`src/rtl/bitscan_pkg.sv`:
```
// Shared types and helpers for the bitscan sequencer.
// popcount is only referenced when BITSCAN_COUNT_EN is defined.
package bitscan_pkg;

  typedef enum logic {
    ST_IDLE = 1'b0,
    ST_SCAN = 1'b1
  } state_t;

  localparam int POP_MAX_W = 256;

  function automatic int idx_width(input int w);
    return (w < 2) ? 1 : $clog2(w);
  endfunction

  function automatic logic [8:0] popcount(input logic [POP_MAX_W-1:0] v);
    logic [8:0] c;
    c = '0;
    for (int i = 0; i < POP_MAX_W; i++) c = c + 9'(v[i]);
    return c;
  endfunction

endpackage

```
`src/rtl/bitscan_if.sv`:
```
// Input-word and output-beat handshakes of the bitscan sequencer.
// out_remain exists only when BITSCAN_COUNT_EN is defined.
interface bitscan_if import bitscan_pkg::*; #(
  parameter int WIDTH = 8,
  parameter int IDX_W = idx_width(WIDTH)
);
  logic             in_valid;
  logic             in_ready;
  logic [WIDTH-1:0] in_number;
  logic             out_valid;
  logic             out_ready;
  logic [IDX_W-1:0] out_idx;
  logic             out_last;
  logic             out_zero;
`ifdef BITSCAN_COUNT_EN
  logic [IDX_W:0]   out_remain;
`endif

  modport master (
    output in_valid, in_number, out_ready,
    input  in_ready, out_valid, out_idx, out_last, out_zero
`ifdef BITSCAN_COUNT_EN
    , input out_remain
`endif
  );

  modport slave (
    input  in_valid, in_number, out_ready,
    output in_ready, out_valid, out_idx, out_last, out_zero
`ifdef BITSCAN_COUNT_EN
    , output out_remain
`endif
  );
endinterface

```
`src/rtl/prio_index_enc.sv`:
```
// Combinational priority encoder: index of the highest (MSB_FIRST=1) or
// lowest (MSB_FIRST=0) set bit; idx is 0 and any is 0 for an all-zero vector.
module prio_index_enc import bitscan_pkg::*; #(
  parameter int WIDTH     = 8,
  parameter int MSB_FIRST = 1,
  localparam int IDX_W    = idx_width(WIDTH)
) (
  input  logic [WIDTH-1:0] vec,
  output logic [IDX_W-1:0] idx,
  output logic             any
);

  always_comb begin
    idx = '0;
    // Later loop iterations win, so the scan direction sets the priority.
    if (MSB_FIRST != 0) begin
      for (int i = 0; i < WIDTH; i++)
        if (vec[i]) idx = IDX_W'(i);
    end else begin
      for (int i = WIDTH - 1; i >= 0; i--)
        if (vec[i]) idx = IDX_W'(i);
    end
  end

  assign any = |vec;

endmodule

```
`src/rtl/bitscan_sequencer.sv`:
```
// Emits the index of every set bit of an accepted word, one beat per cycle.
// Optional BITSCAN_COUNT_EN adds out_remain (beats left including current).
module bitscan_sequencer import bitscan_pkg::*; #(
  parameter int WIDTH     = 8,
  parameter int MSB_FIRST = 1,
  localparam int IDX_W    = idx_width(WIDTH)
) (
  input logic      clk,
  input logic      rst,
  bitscan_if.slave bus
);

  state_t           state, state_n;
  logic [WIDTH-1:0] rem_p0, rem_n;
  logic             vld_p0, vld_n;
  logic [IDX_W-1:0] idx_p0, idx_n;
  logic             last_p0, last_n;
  logic             zero_p0, zero_n;

  logic [IDX_W-1:0] idx_in, idx_rem;
  logic             any_in, any_rem;
  logic [WIDTH-1:0] clr_in, clr_rem;
  logic             ready, accept, beat;

  prio_index_enc #(.WIDTH(WIDTH), .MSB_FIRST(MSB_FIRST)) u_enc_in (
    .vec (bus.in_number),
    .idx (idx_in),
    .any (any_in)
  );

  prio_index_enc #(.WIDTH(WIDTH), .MSB_FIRST(MSB_FIRST)) u_enc_rem (
    .vec (rem_p0),
    .idx (idx_rem),
    .any (any_rem)
  );

  assign clr_in  = bus.in_number & ~(WIDTH'(1) << idx_in);
  assign clr_rem = rem_p0 & ~(WIDTH'(1) << idx_rem);

  // A new word may enter while the final beat of the previous one is consumed.
  assign ready  = (state == ST_IDLE) || (vld_p0 && bus.out_ready && last_p0);
  assign accept = bus.in_valid && ready;
  assign beat   = vld_p0 && bus.out_ready;

  always_comb begin
    state_n = state;
    rem_n   = rem_p0;
    vld_n   = vld_p0;
    idx_n   = idx_p0;
    last_n  = last_p0;
    zero_n  = zero_p0;
    if (accept) begin
      state_n = ST_SCAN;
      vld_n   = 1'b1;
      idx_n   = idx_in;
      rem_n   = clr_in;
      last_n  = (clr_in == '0);
      zero_n  = !any_in;
    end else if (beat && last_p0) begin
      state_n = ST_IDLE;
      vld_n   = 1'b0;
      last_n  = 1'b0;
      zero_n  = 1'b0;
    end else if (beat && any_rem) begin
      idx_n  = idx_rem;
      rem_n  = clr_rem;
      last_n = (clr_rem == '0);
    end
  end

  // Stage p0: registered scan state and current beat
  always_ff @(posedge clk or posedge rst) begin
    if (rst) begin
      state   <= ST_IDLE;
      rem_p0  <= '0;
      vld_p0  <= 1'b0;
      idx_p0  <= '0;
      last_p0 <= 1'b0;
      zero_p0 <= 1'b0;
    end else begin
      state   <= state_n;
      rem_p0  <= rem_n;
      vld_p0  <= vld_n;
      idx_p0  <= idx_n;
      last_p0 <= last_n;
      zero_p0 <= zero_n;
    end
  end

  assign bus.in_ready  = ready;
  assign bus.out_valid = vld_p0;
  assign bus.out_idx   = idx_p0;
  assign bus.out_last  = last_p0;
  assign bus.out_zero  = zero_p0;

`ifdef BITSCAN_COUNT_EN
  logic [POP_MAX_W-1:0] pop_ext;
  logic [8:0]           pop_full;
  logic [IDX_W:0]       cnt_p0;

  always_comb begin
    pop_ext = '0;
    pop_ext[WIDTH-1:0] = bus.in_number;
  end

  assign pop_full = popcount(pop_ext);

  always_ff @(posedge clk or posedge rst) begin
    if (rst)
      cnt_p0 <= '0;
    else if (accept)
      cnt_p0 <= any_in ? pop_full[IDX_W:0] : (IDX_W+1)'(1);
    else if (beat)
      cnt_p0 <= cnt_p0 - (IDX_W+1)'(1);
  end

  assign bus.out_remain = cnt_p0;
`endif

endmodule
```
`src/flat_wrapper.sv`:
```
// flat-port wrapper written by rule: the top's interface ports become plain ports
module bitscan_sequencer_flat import bitscan_pkg::*;
#(
  parameter int WIDTH     = 8,
  parameter int MSB_FIRST = 1,
  localparam int IDX_W    = idx_width(WIDTH)
)
  (clk, rst, bus_in_valid, bus_in_number, bus_out_ready, bus_in_ready, bus_out_valid, bus_out_idx, bus_out_last, bus_out_zero);
  bitscan_if #(.WIDTH(WIDTH)) bus_i ();
  input logic clk;
  input logic rst;
  input wire logic [$bits(bus_i.in_valid)-1:0] bus_in_valid;
  input wire logic [$bits(bus_i.in_number)-1:0] bus_in_number;
  input wire logic [$bits(bus_i.out_ready)-1:0] bus_out_ready;
  output wire logic [$bits(bus_i.in_ready)-1:0] bus_in_ready;
  output wire logic [$bits(bus_i.out_valid)-1:0] bus_out_valid;
  output wire logic [$bits(bus_i.out_idx)-1:0] bus_out_idx;
  output wire logic [$bits(bus_i.out_last)-1:0] bus_out_last;
  output wire logic [$bits(bus_i.out_zero)-1:0] bus_out_zero;
  assign bus_i.in_valid = bus_in_valid;
  assign bus_i.in_number = bus_in_number;
  assign bus_i.out_ready = bus_out_ready;
  assign bus_in_ready = bus_i.in_ready;
  assign bus_out_valid = bus_i.out_valid;
  assign bus_out_idx = bus_i.out_idx;
  assign bus_out_last = bus_i.out_last;
  assign bus_out_zero = bus_i.out_zero;
  bitscan_sequencer #(.WIDTH(WIDTH), .MSB_FIRST(MSB_FIRST)) u_core (.clk(clk), .rst(rst), .bus(bus_i));
endmodule
```
`config.mk`:
```
export PLATFORM = ihp-sg13g2
export DESIGN_NAME = bitscan_sequencer_flat
export DESIGN_NICKNAME = d
export VERILOG_FILES = /design/src/rtl/bitscan_pkg.sv /design/src/rtl/bitscan_if.sv /design/src/rtl/prio_index_enc.sv /design/src/rtl/bitscan_sequencer.sv /design/src/flat_wrapper.sv
export SDC_FILE = /design/constraint.sdc
export NUM_CORES = 1
export LEC_CHECK = 0
export CAP_MARGIN = 20
export CORE_MARGIN = 20
export CORE_UTILIZATION = 40
export DETAILED_ROUTE_END_ITERATION = 6
export DONT_BUFFER_PORTS = 1
export PLACE_DENSITY_LB_ADDON = 0.15
export SLEW_MARGIN = 40
export SYNTH_ARGS = -nofsm -noshare
export SYNTH_HDL_FRONTEND = slang
export SYNTH_HIERARCHICAL = 1
export SYNTH_SLANG_ARGS = --single-unit
```
`constraint.sdc`:
```
create_clock -name clk -period 1.5 [get_ports clk]
set_input_delay 0.15 -clock clk [delete_from_list [all_inputs] [get_ports clk]]
set_output_delay 0.15 -clock clk [all_outputs]
set_load 0.01 [all_outputs]
```
# Word-level counts from Yosys, hierarchy flattened
# Index checks and enable logic that the tools add are counted.
op_classes:
  eq_ne: 1
  n_shift: 2
  n_mux: 26
  n_reduce_logical: 14
  n_bitwise: 5
ops:
  columns: ["operator", "count"]
  rows:
  - ["3-bit 2-to-1 mux", 15]
  - ["8-bit 2-to-1 mux", 3]
  - ["8-bit bitwise AND", 2]
  - ["8-bit logical NOT", 2]
  - ["8-bit NOT", 2]
  - ["8-bit OR reduction", 2]
  - ["1-bit by 3-bit << shifter with 8-bit output (first input constant)", 2]
  - ["1-bit 2-to-1 mux", 8]
  - ["1-bit logical AND", 4]
  - ["2-bit nonzero test", 2]
  - ["3-bit nonzero test", 1]
  - ["2-bit by 1-bit inequality test with 1-bit output (second input constant)", 1]
  - ["2-bit AND reduction", 1]
  - ["1-bit logical NOT", 1]
  - ["1-bit logical OR", 1]
  - ["1-bit NOT", 1]
word_totals:
  regBits: 14
  inputBits: 12

# Logic depth before layout (Yosys ltp)
logic_depth:
  depth_word: 14
  ltp_mapped: 9
  ltp_nobuf: 8

# Cells and area by module
# Netlist, hierarchy kept.
by_module_without_submodules:
  columns: ["module", "seq_area_each_um2", "area_per_inst_um2", "instances", "cells_per_inst"]
  rows:
  - ["bitscan_sequencer", 685.8, 1767.0, 1, 129]
  - ["prio_index_enc", 0.0, 114.3, 2, 12]

# Worst setup path after synthesis
# Ideal clock, no wire load.
synth_path:
  path_kind: "register -> register"
  start: "reg u_core.rem_p0[6]"
  end: "reg u_core.last_p0, in the netlist u_core/bus.out_last"
  slack_ps: 267
  arrival_time_ps: 1106
  stages_incl_launch_ff: 8
  period_less_slack_ps: 1233
  required_time_ps: 1373
  path_buffers: 0
  cell_sequence: "dfrbpq_1 or2_2 o21ai_1 mux2_2 o21ai_1 nand3_1 or3_1 a22oi_1"
synth_between:
  elab_chain_cells: 9
synth_rtl:
  columns: ["element", "line", "rtl"]
  rows:
  - ["start, declared", "bitscan_sequencer.sv:14", "logic [WIDTH-1:0] rem_p0, rem_n;"]
  - ["start signal, assigned", "bitscan_sequencer.sv:82", "rem_p0 <= rem_n;"]
  - ["3-bit 2-to-1 mux (2 in a row)", "prio_index_enc.sv:18", "if (vec[i]) idx = IDX_W'(i);"]
  - ["net u_core.idx_rem[0]", "bitscan_sequencer.sv:20", "logic [IDX_W-1:0] idx_in, idx_rem;"]
  - ["1-bit by 3-bit << shifter with 8-bit output", "bitscan_sequencer.sv:38", "assign clr_rem = rem_p0 & ~(WIDTH'(1) << idx_rem);"]
  - ["8-bit NOT", "bitscan_sequencer.sv:38", null]
  - ["8-bit bitwise AND", "bitscan_sequencer.sv:38", null]
  - ["8-bit logical NOT", "bitscan_sequencer.sv:67", "last_n = (clr_rem == '0);"]
  - ["1-bit 2-to-1 mux", "bitscan_sequencer.sv:64", "end else if (beat && any_rem) begin"]
  - ["1-bit 2-to-1 mux", "bitscan_sequencer.sv:59", "end else if (beat && last_p0) begin"]
  - ["1-bit 2-to-1 mux", "bitscan_sequencer.sv:52", "if (accept) begin"]
  - ["end signal, assigned", "bitscan_sequencer.sv:85", "last_p0 <= last_n;"]
  - ["end, declared", "bitscan_sequencer.sv:17", "logic last_p0, last_n;"]
# The timed path passes the listed nets, and every way through them passes these cells. The select of a mux whose other input is x is not followed.
# A chain may end at the register's enable or synchronous reset.

# Worst setup path in the final report
# Ends and elaborated chain as after synthesis.

==> out/summary.md <==
The clock network is responsible for 8.4% of the overall power. The startpoint identified for the worst hold timing path is bus_in_number[6]. Summed over all nets, the switching power comes to 0.6124 mW. The final weighted congestion in routability-driven placement is 0.5095. The detail route stage leaves a number of antenna-violating nets equal to 0. The fraction of power consumed by sequential logic was 48.0%; the area share of the largest cell type after synthesis was 34.37%. Summed over all nets, the half-perimeter wirelength after detailed placement is 3.188 mm. Leakage power: 159.7 nW.

The run gives 1.118 mW as the internal cell power. TritonCTS built the clock tree. The worst hold-check path type was in2reg. Core area: 0.004503 mm². In the layout the commonest cells are 28 x o21ai_1, 14 x nand2_1, 14 x inv_1, 14 x dfrbpq_1, 11 x nor2_1. Wires add up to 3.870 mm. The largest net degree at the start of global routing was 9. The die outline width is 110.6 µm.

The number of library cell types mapped by synthesis was 31; the final period demand of the worst path was 1329 ps. The number of max-fanout violations in the final report came out at 0. The flow inserted 0 tap cells. No sink is reached through more buffers than the 2 on the longest clock path.

The violation count after the first detailed-route iteration came out at 65. The logs give 0 for the post-cts sizing count and 685.8 µm² for the area of all sequential standard cells. Clock root buffer master: buf_4. Clock-pin slew was measured on the worst setup and hold paths at 50 ps.

By startpoint and endpoint, the worst setup path is classified as reg2reg. In this run, the combinational gates consume 43.5% of the power. Summing all placed instances gives a cell area of 0.001998 mm².

The via total after detailed routing came out at 1067. The clock reaches the later pin of the worst-skew pair after 170 ps. The antenna diode count was 0; the effective utilization at floorplan was 44.32%.

Summed over all failing endpoints, the final setup total negative slack is 0 ps. Leaving out fill and tap cells, the most frequent cell in the layout is o21ai_1. After detailed routing, the number of remaining DRC violations is 0.

The tools report the count of maximum capacitance violations as 0. At the pin with the least slew margin, the transition time is 295.5 ps. The net count after synthesis is 165, and the ratio of routed vias to standard cells is 6.586. The number of warnings reported in the yosys synthesis log was 6; the aggregate global routing overflow was 0. For this run, the total global-route usage over all layers was measured as 4.449%.

For the initial antenna violation count, the log shows 0. The post-layout instance count excluding filler cells came out at 162. Along the worst path, the maximum fanout reaches 8. The count of input and output buffers came out at 0.

After synthesis, the mean cell area works out to 13.04 µm². In this run the critical register-to-register path is launched from u_core/rem_p0[6]. The run gives 0.002041 mm² as the summed area of non-filler cells in the final layout. Buffers inserted to repair hold after CTS numbered 0. The number of nets at the end of the flow was 176. At the worst endpoint, the required time is 1550 ps.

In the post-synthesis netlist, the biggest area contributors are dfrbpq_1 34%, o21ai_1 13%, nand2_1 5.1%, nand3_1 4.1%, nor2_1 4.0%. The run gives 17 as the number of rows created at floorplan. For the area of the multi-input gates, the log shows 0.001152 mm². The run gives 1.196 ps as the clock tree skew after final layout. The first detailed-routing pass took 4 iterations. In this run, synthesis produced a sequential element count of 14. Counting tap cells, the placed design contains a total of 159 instances. The tools report the post-synthesis instance area as 0.001996 mm². In this design, the stage delay of the slowest critical-path cell is 230 ps. Setup repair after global routing left no endpoint under its margin. The via count of the first global-routing pass is 1037, and the detailed-route wire length per cell is 23.89 µm. Max-slew violation count: 0. The slowest cell on the critical path is dfrbpq_1. Data arrival time of the worst path: 1380 ps. From synthesis to final layout, the design area changed by 2.273%. Switching part of the total power: 35.38%. The tools report the worst-case vdd ir drop as 3874 µV. Setup violations remaining at the end of the flow were counted as 0. For this run, the top clock speed supported by timing is 0.7524 GHz. The first global-routing pass estimated 6.235 mm of wire. The number of levels the H-tree was split into was 1. The worst setup path is captured at a register.

In this run the power density over the cells is 848.0 mW/mm². For the normalized max-slew margin, the log shows 88.22%. Post-CTS timing repair inserted 0 buffers for setup. The cell type with the largest total area after synthesis is dfrbpq_1. The die area came out at 0.01224 mm².

From bottom edge to top edge, the die measures 110.6 µm. Counting every instance in the synthesized netlist gives 153. Of the cells placed in the final design, the portion with a size suffix greater than 1 is 8.025%. The tools report the number of filler instances in the final layout as 289.

Traced cell by cell, the critical path runs through or2_2 > o21ai_1 > buf_1 > nand2b_1 > nor3_1 > a221oi_1 > or3_1 > a22oi_1. For the number of ports placed on the die boundary, the log shows 19. Worst setup path startpoint: u_core/rem_p0[6]. The number of hold violations in the final report was 0; the CTS buffer count was 3. Sort of element at the start of the critical path: a register. CTS saw 14 sinks. After synthesis, flip-flops and latches occupy 34.37% of the total area. The flow ran to the end, and the final reports show no timing, DRC or antenna violations.

The worst path uses 88.61% of the clock period.
synth_stat cells (all sizes together):
cell and n:
nand2 15, nor4 2, nand3 9, nand4 3, inv 15, or4 2, a21oi 7, nor2b 3
or2 9, mux2 2, a21o 2, nor2 12, or3 3, o21ai 28, dfrbpq 14, nand3b 3
a221oi 1, a22oi 6, nand2b 8, and4 1, nor3 4, buf 4
worst max-delay path: cells and delay by family, from the launching register on:
family	cells	cell delay, ps
DFF	1	230
and+or+nand+nor	4	510
AOI/OAI and AO/OA	3	280
buffers and inverters	1	190
through the flow:
step / hold WS (ps) / setup slack, ps / utilization, % / total power [mW]
floorplan: 248.8 / 267.1 / - / 1.477
global placement: 263.3 / 207.2 / 44.36 / 1.583
detailed placement: 266.5 / 185.8 / 44.36 / 1.589
CTS: 76.31 / 157.5 / 45.33 / 1.739
global route: 75.71 / 65.20 / 45.33 / 1.844
finish: 79.83 / 170.8 / 45.33 / 1.731
final cells by class:
class                           instances  area share (%)
Inverter                               15           4.267
Timing Repair Buffer                   10           3.556
Sequential cell                        14           33.60
Clock buffer                            3           2.133
Multi-Input combinational cell        120           56.44
layer usage:
metal   GRT usage (%)  part of all wire, %  wire length [µm]
Metal2          11.27                   52              2008
Metal3          7.061                   45              1753
Metal4              0                  2.8               109
Metal5              0                    0                 0
flip-flops by register name, indices dropped and copies added, names as in the netlist:
signal and count:
u_core/rem_p0 8, u_core/bus.out_idx 3, u_core/bus.out_last 1, u_core/bus.out_valid 1
u_core/bus.out_zero 1
worst paths after layout:
path	to	slack, ps	cells after the start
min reg2reg	u_core/rem_p0[0]	320	2
min	u_core/rem_p0[6]	80	2
max	u_core/bus.out_last	170	8
max in group asynchronous	u_core/rem_p0[7]	960	2
max reg2reg	u_core/bus.out_last	170	8
min in group asynchronous	u_core/bus.out_last	260	1
logic make-up (layout without fill, tap and decap cells):
family	Yosys count	in the layout	share of synthesized area, %
AOI/OAI and AO/OA	44	44	21.45
buffers and inverters	19	28	7.910
DFF	14	14	34.37
muxes	2	2	1.909
and+or+nand+nor	74	74	34.37
power by group through the flow:
stage	sequential (mW)	combinational (mW)	clock [mW]
after floorplan	0.802	0.675	0
after global placement	0.840	0.744	0
after detailed placement	0.840	0.749	0
after CTS	0.833	0.754	0.152
after global routing	0.848	0.838	0.158
final	0.832	0.753	0.146
No activity file was read; power rests on OpenSTA's default activity.
